==> src/rtl/dna_pkg.sv <==
// Shared types and helpers for the base-4 (DNA) differential word coder pair.
package dna_pkg;

  typedef logic [1:0] dna_digit_t;

  typedef enum logic [1:0] {
    ST_IDLE   = 2'd0,
    ST_DECODE = 2'd1,
    ST_HOLD   = 2'd2
  } dec_state_t;

  // 2-bit add wraps naturally, giving the mod-4 sum.
  function automatic dna_digit_t mod4_add(input dna_digit_t a, input dna_digit_t b);
    return a + b;
  endfunction

endpackage

==> src/rtl/diff_word_decoder.sv <==
// Differential word decoder: rebuilds base-4 digits MSD-first by running mod-4
// accumulation, one digit per clock, with optional chaining across words.
module diff_word_decoder
  import dna_pkg::*;
#(
  parameter int N = 8
) (
  input  logic           clk,
  input  logic           rst,
  input  logic           in_valid,
  output logic           in_ready,
  input  logic [2*N-1:0] in_word,
  input  logic           in_sof,
  output logic           out_valid,
  input  logic           out_ready,
  output logic [2*N-1:0] out_word,
  output logic           out_sof
);

  localparam int CNT_W = $clog2(N);

  dec_state_t       r_state;
  logic [CNT_W-1:0] r_cnt;
  dna_digit_t       r_enc [N];
  dna_digit_t       r_dec [N];
  dna_digit_t       r_prev;
  dna_digit_t       r_last;
  logic             r_sof;
  logic             r_out_valid;
  logic             r_out_sof;

  logic       w_accept;
  dna_digit_t w_last_src;
  dna_digit_t w_digit;

  assign in_ready = (r_state == ST_IDLE) | ((r_state == ST_HOLD) & out_ready);
  assign w_accept = in_valid & in_ready;

  // A word accepted in the HOLD handshake chains onto the word being released.
  assign w_last_src = (r_state == ST_HOLD) ? r_dec[0] : r_last;
  assign w_digit    = mod4_add(r_enc[r_cnt], r_prev);

  always_ff @(posedge clk or posedge rst) begin
    if (rst) begin
      r_state     <= ST_IDLE;
      r_cnt       <= '0;
      r_prev      <= '0;
      r_last      <= '0;
      r_sof       <= 1'b0;
      r_out_valid <= 1'b0;
      r_out_sof   <= 1'b0;
      for (int i = 0; i < N; i++) begin
        r_enc[i] <= '0;
        r_dec[i] <= '0;
      end
    end else begin
      case (r_state)
        ST_DECODE: begin
          r_dec[r_cnt] <= w_digit;
          r_prev       <= w_digit;
          if (r_cnt == '0) begin
            r_state     <= ST_HOLD;
            r_out_valid <= 1'b1;
            r_out_sof   <= r_sof;
          end else begin
            r_cnt <= r_cnt - 1'b1;
          end
        end
        ST_HOLD: begin
          if (out_ready) begin
            r_out_valid <= 1'b0;
            r_last      <= r_dec[0];
            r_state     <= ST_IDLE;
          end
        end
        default: ;
      endcase

      if (w_accept) begin
        for (int i = 0; i < N; i++) begin
          r_enc[i] <= in_word[2*i +: 2];
        end
        r_sof   <= in_sof;
        r_prev  <= in_sof ? 2'd0 : w_last_src;
        r_cnt   <= CNT_W'(N - 1);
        r_state <= ST_DECODE;
      end
    end
  end

  generate
    for (genvar gi = 0; gi < N; gi++) begin : g_out
      assign out_word[2*gi +: 2] = r_dec[gi];
    end
  endgenerate

  assign out_valid = r_out_valid;
  assign out_sof   = r_out_sof;

endmodule

==> config.mk <==
export PLATFORM = ihp-sg13g2
export DESIGN_NAME = diff_word_decoder
export DESIGN_NICKNAME = d
export VERILOG_FILES = /design/src/rtl/dna_pkg.sv /design/src/rtl/diff_word_decoder.sv
export SDC_FILE = /design/constraint.sdc
export NUM_CORES = 1
export LEC_CHECK = 0
export BUFFER_PORTS_ARGS = -buffer_cell sg13g2_buf_2
export CAP_MARGIN = 20
export CORE_MARGIN = 20
export CORE_UTILIZATION = 40
export CTS_BUF_LIST = sg13g2_buf_8
export DETAILED_ROUTE_END_ITERATION = 7
export SLEW_MARGIN = 20
export SYNTH_ARGS = -nofsm -noshare
export SYNTH_HDL_FRONTEND = slang
export SYNTH_SLANG_ARGS = --single-unit
==> constraint.sdc <==
create_clock -name clk -period 1.8 [get_ports clk]
set_clock_uncertainty 0.15 [all_clocks]
set_input_delay 0.09 -clock clk [delete_from_list [all_inputs] [get_ports clk]]
set_output_delay 0.09 -clock clk [all_outputs]
set_load 0.01 [all_outputs]
# ---- Word-level counts from Yosys, hierarchy flattened
# Cells that the tools add are included.
dict set report word_totals {
  reg_bits 44
  latchBits 0
  ramBits 0
  romBits 0
  word_cells 69
  n_memories 0
}
dict set report op_classes {
  add_sub_neg 2
  n_mul 0
  n_div 0
  magnitude_cmp 2
  n_eq_ne 7
  shifts 0
  n_mux 20
  bitwise_logic 4
  reduce_logical 11
}
# operator count
set ops {}
lappend ops {{$mux W2} 10}
lappend ops {{$bwmux W16} 1}
lappend ops {{$mux W3} 3}
lappend ops {{$bmux W2 S3} 1}
lappend ops {{$demux W2 S3} 1}
lappend ops {{$ne A2 B2 Y1 const B} 3}
lappend ops {{$ne A3 B3 Y1 const B} 2}
lappend ops {{$reduce_and A2 Y1} 3}
lappend ops {{$reduce_and A3 Y1} 2}
lappend ops {{$ge A4 B4 Y1 const B} 1}
lappend ops {{$lt A4 B1 Y1 const B} 1}
lappend ops {{$not A3 Y4} 1}
lappend ops {{$pmux W2 S2} 1}
lappend ops {{$reduce_bool A2 Y1} 2}
lappend ops {{$logic_not A3 Y1} 1}
lappend ops {{$reduce_bool A3 Y1} 1}
lappend ops {{$sub A3 B1 Y3 const B} 1}
lappend ops {{$add A2 B2 Y2} 1}
lappend ops {{$and A1 B1 Y1} 2}
lappend ops {{$eq A2 B1 Y1 const B} 1}
lappend ops {{$eq A2 B2 Y1 const B} 1}
lappend ops {{$logic_not A2 Y1} 1}
lappend ops {{$mux W1} 2}
lappend ops {{$pmux W1 S2} 1}
lappend ops {{other kinds (2)} 2}

# ---- Longest topological paths before layout
# Gate-level depths: netlist of the first run.
dict set report depth {
  word_depth 7
  mapped_depth 6
  ltp_nobuf 5
}

# ---- Least setup slack after synthesis of the first run
# OpenSTA, ideal clock, no wires.
dict set report synth_timing {
  path_kind {register to register}
  start {register r_cnt[1]}
  end {register r_prev[1]}
  setup_time_ns 0.118
  arrival_time_ns 1.119
  path_slack_ns 0.413
  stages_incl_launch_ff 7
  n_path_buf 1
  cell_sequence {dfrbpq_1 -> buf_16 -> mux2_2 -> mux4_1 -> xor2_1 -> xnor2_1 -> a21o_1}
}
dict set report synth_via {
  elab_chain_cells 7
}
# item line_no
set synth_rtl {}
lappend synth_rtl {{start: declaration} diff_word_decoder.sv:23} ;# logic [CNT_W-1:0] r_cnt;
lappend synth_rtl {{start signal: assignment} diff_word_decoder.sv:66} ;# r_cnt <= r_cnt - 1'b1;
lappend synth_rtl {{start signal: assignment} diff_word_decoder.sv:85} ;# r_cnt <= CNT_W'(N - 1);
lappend synth_rtl {{$not A3 Y4 (not written as such)} diff_word_decoder.sv:41} ;# assign w_digit = mod4_add(r_enc[r_cnt], r_prev);
lappend synth_rtl {{$bmux W2 S3} diff_word_decoder.sv:41}
lappend synth_rtl {{$mux W2 (not written as such) (2 in series)} diff_word_decoder.sv:41}
lappend synth_rtl {{$add A2 B2 Y2} dna_pkg.sv:14} ;# return a + b;
lappend synth_rtl {{$mux W2} diff_word_decoder.sv:57} ;# case (r_state)
lappend synth_rtl {{$mux W2} diff_word_decoder.sv:79} ;# if (w_accept) begin
lappend synth_rtl {{end signal: assignment} diff_word_decoder.sv:60} ;# r_prev <= w_digit;
lappend synth_rtl {{end signal: assignment} diff_word_decoder.sv:84} ;# r_prev <= in_sof ? 2'd0 : w_last_src;
lappend synth_rtl {{end: declaration} diff_word_decoder.sv:26} ;# dna_digit_t r_prev;
# Every way passes these cells. The select of a mux whose other input is x is not followed.
# A chain may end at the register's enable or synchronous reset.

# ---- Worst setup path in the final report of the first run
dict set report layout_timing {
  start {register r_cnt[1]}
  end {register r_dec, in the netlist out_word[5]}
}
dict set report layout_via {
  elab_chain_cells 6
  word_cells_on_any_way 11
}
# item line_no
set layout_rtl {}
lappend layout_rtl {{$not A3 Y4 (not written as such) *} {diff_word_decoder.sv:41, diff_word_decoder.sv:59}}
lappend layout_rtl {{$bmux W2 S3, or another cell as far along} diff_word_decoder.sv:41}
lappend layout_rtl {{$mux W2 (not written as such) / $logic_and A1 B1 Y1 (equally long branches)} {diff_word_decoder.sv:41, diff_word_decoder.sv:59}}
lappend layout_rtl {{$mux W2 (on tied branches)} {diff_word_decoder.sv:41, diff_word_decoder.sv:59}}
lappend layout_rtl {{$add A2 B2 Y2 / $demux W2 S3 (equally long branches)} {dna_pkg.sv:14, diff_word_decoder.sv:59}}
lappend layout_rtl {{$bwmux W16 *} diff_word_decoder.sv:59} ;# r_dec[r_cnt] <= w_digit;
lappend layout_rtl {{end signal: indexed assignment} diff_word_decoder.sv:59}
lappend layout_rtl {{end: declaration} diff_word_decoder.sv:25} ;# dna_digit_t r_dec [N];
# Mark *: on every way between the ends. The rest lies on a longest branch, timed or not. The select of a mux whose other input is x is not followed.

==> run metrics, run 1 <==
DIE AREA around 0.018 sq mm; GR Util Metal4 0%; IO buf count 39; post-DP HPWL about 4800 microns; Simple-Gate Fraction of Synth Area 6.607%; Final Hold Fails 0; post-synthesis mux area share ~25%; site row count 24; CORE AREA 0.008622 sq mm; global routing's busiest layer Metal2; Clock Root Buffer buf_8; headroom to the max-slew limit 87.48%; Worst-path clk slew 0.03 ns; CTS tree built; Setup TNS 0 ns; worst-path fanout max 7; synthesis warning total 1; share of layout cells above drive strength 1 23.64%; Critical Path AT 1.47 ns; power density over the cells 936.8 mW/mm^2; Finished Core Util 51.62%; initial antenna violation count 0; Mapped Avg Cell Area 25.17 sq um; Synth cell types 24; # Taps 0; num ports 40; slowest stage delay, CP 0.27 ns; Yosys reg bits 44; Metal3 Wirelength 2815 microns; compound-gate portion of the synthesized area 3.002%; status completed; most frequent CP cell buf_1; Metal4 wire length 53 microns; crit path time final between 1.5 and 2 ns; number of CTS-inserted buffers 9; actual slew at the worst max-slew pin 0.3140 ns; CTS sink cnt 44; WL Metal2 about 3200 microns; kind of cell adding the most delay to the critical path buffers and inverters; synthesized instance count 144; total power 4.169 mW; GRT Residual Overflow 0; CTS max path bufs 2; first-pass GRT wire length 9295 microns; Finished Layout Cells 220; Metal3 Use GR 7.809%; RSZ-0062 raised after global routing false; # H-tree levels 3; commonest non-fill, non-tap cell in the layout mux2_1; ANT cells 0; number of global-route vias before repair 1397; CP Cell Sequence buf_1 > inv_1 > mux4_1 > nand2_2 > xnor2_1 > buf_1 > mux2_1; endpoints failing setup 0; Slew Limit Fails 0; fmax 638.0 MHz; worst hold path type input port to flop; drt via density 5.686; drt total wl 6060 microns; WS Path Type flop to flop; period utilisation layout 87.08%; XOR/XNOR Fraction of Synth Area 1.602%; Detailed Routing Iterations Pass 1 4; Starting Density around 42%; DRT iter0 DRCs 35; Worst setup EP type flop; routed vias 1251; most frequent cells in the layout mux2_1 (45), dfrbpq_1 (44), buf_2 (40); grt Metal2 use roughly 12%; largest net degree at the start of global routing 9; sequential share of the synthesized area ~59%; leak pwr ~290 nW; latest clock arrival within the worst-skew pair 0.17 ns; post-route ant nets 0; Final Wtd Congestion 0.5225; Die Span X 135.2 microns; area of the mapped netlist 0.003625 sq mm; startpoint types flop; VDD IR-drop max approximately 5000 uV; Area Overhead vs Synth 22.77%; required time of the worst setup path 1.70 ns; cell total after placement 190; max-fanout violation count 0; Remaining DRCs 0; NumNets Final 239; die height 135.2 microns; DR WL/cell 27.55 microns; CP bufs+invs 3; largest family of logic cells by synthesized area multiplexers; Global Route Usage Sum 4.846%; slowest cell on the critical path mux4_1; Max Cap Viol 0; syn nets 165
## where the power goes
part | switching, mW | internal, mW
Clock | 0.241 | 0.374
Sequential | 0.218 | 2.01
Combinational | 0.572 | 0.752
Total | 1.03 | 3.14
## worst paths after layout
path,from,end,cells after the start,slack (ns)
min in group asynchronous,rst,r_state[0],2,0.08
setup reg to reg,r_cnt[1],out_word[5],7,0.23
max in group asynchronous,rst,r_cnt[1],4,0.94
hold / removal,in_valid,r_cnt[1],3,0.02
setup / recovery,r_cnt[1],out_word[5],7,0.23
hold reg to reg,out_valid,out_valid,1,0.16
## through the flow
| stage | worst slack (ns) | instance area [sq um] | hold slack, ns |
|---|---|---|---|
| after floorplan | 0.4128 | 3625 | 0.07131 |
| after global placement | 0.2876 | 3939 | 0.1324 |
| after detailed placement | 0.2421 | 3939 | 0.1355 |
| after CTS | 0.2280 | 4451 | 0.01962 |
| after global routing | 0.1093 | 4451 | 0.02977 |
| final | 0.2325 | 4451 | 0.02188 |
## cell families (layout without fill, tap and decap cells)
family          count (synthesis)  count (layout)
xor+xnor                        4               4
buf+inv                         9              85
mux                            48              48
simple gates                   28              28
flops                          44              44
compound gates                 11              11
## area by class of cell
type | count | area (sq um)
inverters | 4 | 21.77
clock buffers | 9 | 212.3
fillers | 463 | 4171
repair buffers | 68 | 720.3
multi-input cells | 91 | 1319
flip-flops and latches | 44 | 2156
clock inverters | 4 | 21.77
## sequential cells by signal, summed over array words and instances (netlist names)
signal     cells
out_sof        1
out_valid      1
out_word      16
r_cnt          3
r_enc         16
r_last         2
r_prev         2
r_sof          1
r_state        2
## what timing repair did
| item | 4_1_cts | 5_1_grt |
|---|---|---|
| setup buffers | 0 | 0 |
| hold buffers | 17 | 0 |
| hold endpoints to repair | 18 | 0 |
| gates resized for setup | 0 | 0 |
## synthesized netlist by cell type
cell	n	share of area, %
a21o_1	2	0.70
nor2_1	7	1.4
nand2_2	1	0.30
dfrbpq_1	44	59
nand3_1	1	0.25
a22oi_1	1	0.30
mux2_1	45	23
nor3_1	2	0.50
xor2_1	3	1.2
mux2_2	1	0.55
buf_16	2	2.5
buf_8	1	0.65
nor2b_1	4	1.0
inv_1	4	0.60
nand2_1	6	1.2
a21oi_1	3	0.75
mux4_1	2	2.1
xnor2_1	1	0.40
o21ai_1	5	1.3
or2_1	1	0.25
nor2b_2	1	0.35
nand2b_1	4	1.0
buf_1	2	0.40
or3_1	1	0.35
## worst min-delay path, delay by kind of cell
family | cells | cell delay [ns]
AO/OA/AOI/OAI | 1 | 0.07
AND/OR/NAND/NOR | 1 | 0.05
buffers and inverters | 1 | 0.06
## metal layers
layer   share of wire, %  up-vias
Metal5                 0        -
Metal4              0.87        0
Metal1                 -      690
Metal3                46       12
Metal2                53      549
(Power assumes the default switching activity.)
==> run 2: changes to the inputs <==
RECOVER_POWER = 50   (was default)
REMOVE_ABC_BUFFERS = 1   (was default)
==> run 2 against run 1 <==
Design area shrank 0.61%. Clock power about the same. Utilization decreased by 0.32 points. Via count rose by 2.4%. Global-route usage is 0.11 points lower. Power decreased by 1.0%. Maximum frequency up 0.28%. Largest cell class unchanged. Largest power group unchanged.
==> run metrics, run 2 (synthesized netlist as in run 1, its figures left out) <==
Clock Root Buffer buf_8; first-pass GRT wire length 9115 microns; crit path time final 1.563 ns; drt via density a little under 6; status completed; largest net degree at the start of global routing 9; Critical Path AT around 1.5 ns; clock share of power between 10% and 20%; Sw Share approximately a quarter; Setup TNS 0 ns; DIE AREA 0.01828 sq mm; # Taps 0; post-DP HPWL roughly 4500 microns; Die Span X 135.2 microns; initial antenna violation count 0; max-fanout violation count 0; GRT Residual Overflow 0; Reg power frac 53.7%; ANT cells 0; DR WL/cell 26.54 microns; RSZ-0062 raised after global routing false; CTS tree built; Global Route Usage Sum 4.733%; post-route ant nets 0; Worst R2R Start r_cnt[1]; combinational share of power between 30% and 40%; FF-to-FF path depth 7; NumNets Final 240; site row count 24; Critical Path Source r_cnt[1]; drt total wl 5866 microns; Psw 1.025 mW; reg2reg setup slack 0.24 ns; routed vias 1281; # H-tree levels 3; IO buf count 39; Max Cap Viol 0; Hold WS roughly 0.0073 ns; GR Util Metal4 0%; share of layout cells above drive strength 1 14.93%; Fillers 466; Slew Limit Fails 0; number of CTS-inserted buffers 9; fmax approximately 640 MHz; actual slew at the worst max-slew pin 0.3325 ns; period utilisation layout roughly 87%; CTS sink cnt 44; commonest non-fill, non-tap cell in the layout mux2_1; CTS max path bufs 2; leak pwr 296.3 nW; latest clock arrival within the worst-skew pair 0.17 ns; Int Pwr roughly 3.1 mW; Remaining DRCs 0; Final Hold Fails 0; hold depth 3; required time of the worst setup path ~1.7 ns; power density over the cells 933.1 mW/mm^2; WS Path Type flop to flop; CORE AREA 0.008622 sq mm; worst hold path type input port to flop; num ports 40; Detailed Routing Iterations Pass 1 4; startpoint types flop; DRT iter0 DRCs 30; Worst-path clk slew 0.03 ns; endpoints failing setup 0; Worst setup EP type flop; headroom to the max-slew limit 86.74%; die height 135.2 microns; worst-path fanout max 7; most frequent cells in the layout mux2_1 (45), dfrbpq_1 (44), buf_1 (31); number of global-route vias before repair between 1000 and 1500; Final Wtd Congestion 0.5205; Starting Density 42.05%; grt Metal2 use between 10% and 20%; r2r endpoint out_word[7]; Setup Fix Bufs, Post-CTS 0; Metal3 Use GR between 7 and 8%; global routing's busiest layer Metal2; Area Overhead vs Synth 22.02%; critical path endpoint out_word[7]; VDD IR-drop max 5839 uV
==> run 2: cell types whose count changed in the layout (fill, tap and decap cells not counted) <==
cell and delta:
buf_2 -19, buf_1 +20
==> run 2: cell type report <==
class	count	area, sq um	area share [%]
sequential	44	2156	48.73
multi-input combinational	91	1319	29.82
timing repair buffer	69	693.1	15.67
clock buffer	9	212.3	4.799
clock inverter	4	21.77	0.4922
inverter	4	21.77	0.4922
==> run 2: what timing repair did <==
item | 4_1_cts | 5_1_grt
gates resized for setup | 0 | 0
endpoints found under the hold margin | 18 | 0
hold buffers | 17 | 0
==> run 2: stage by stage <==
step	area (sq um)	util (%)	setup slack, ns	power, mW	instances
2_1_floorplan	3496	-	0.3142	3.109	139
3_3_place_gp	3945	45.75	0.3096	3.515	191
3_5_place_dp	3945	45.75	0.2362	3.562	191
4_1_cts	4456	51.68	0.2266	4.210	221
5_1_grt	4424	51.30	0.1535	4.332	221
6_report	4424	51.30	0.2370	4.127	221
==> run 2: worst max-delay path, cell delays in order, from the launching register on <==
cell,delay (ns)
dfrbpq_1,0.24
buf_1,0.16
inv_1,0.11
mux4_1,0.27
nand2_2,0.07
xnor2_1,0.12
buf_1,0.19
mux2_1,0.13
==> run 2: how the worst min path moves through the flow <==
stage / startpoint / endpoint / slack [ns]
2_1_floorplan: in_word[14] / r_enc[0] / 0.07
3_3_place_gp: in_word[2] / r_enc[12] / 0.13
3_5_place_dp: in_word[15] / r_enc[1] / 0.13
4_1_cts: in_valid / r_cnt[1] / 0.004
5_1_grt: in_valid / r_cnt[1] / 0.02
6_report: in_valid / r_cnt[1] / 0.007
==> run 2: routing by layer <==
metal	vias up	wire length [microns]
Metal1	695	-
Metal2	569	3061
Metal3	17	2746
Metal4	0	59
Metal5	-	0
==> run 2: power by group through the flow <==
stage	Combinational, mW	Clock (mW)	Sequential [mW]
floorplan	0.880	0	2.23
global placement	1.29	0	2.23
detailed placement	1.32	0	2.24
CTS	1.35	0.626	2.23
global route	1.41	0.664	2.26
finish	1.29	0.618	2.22
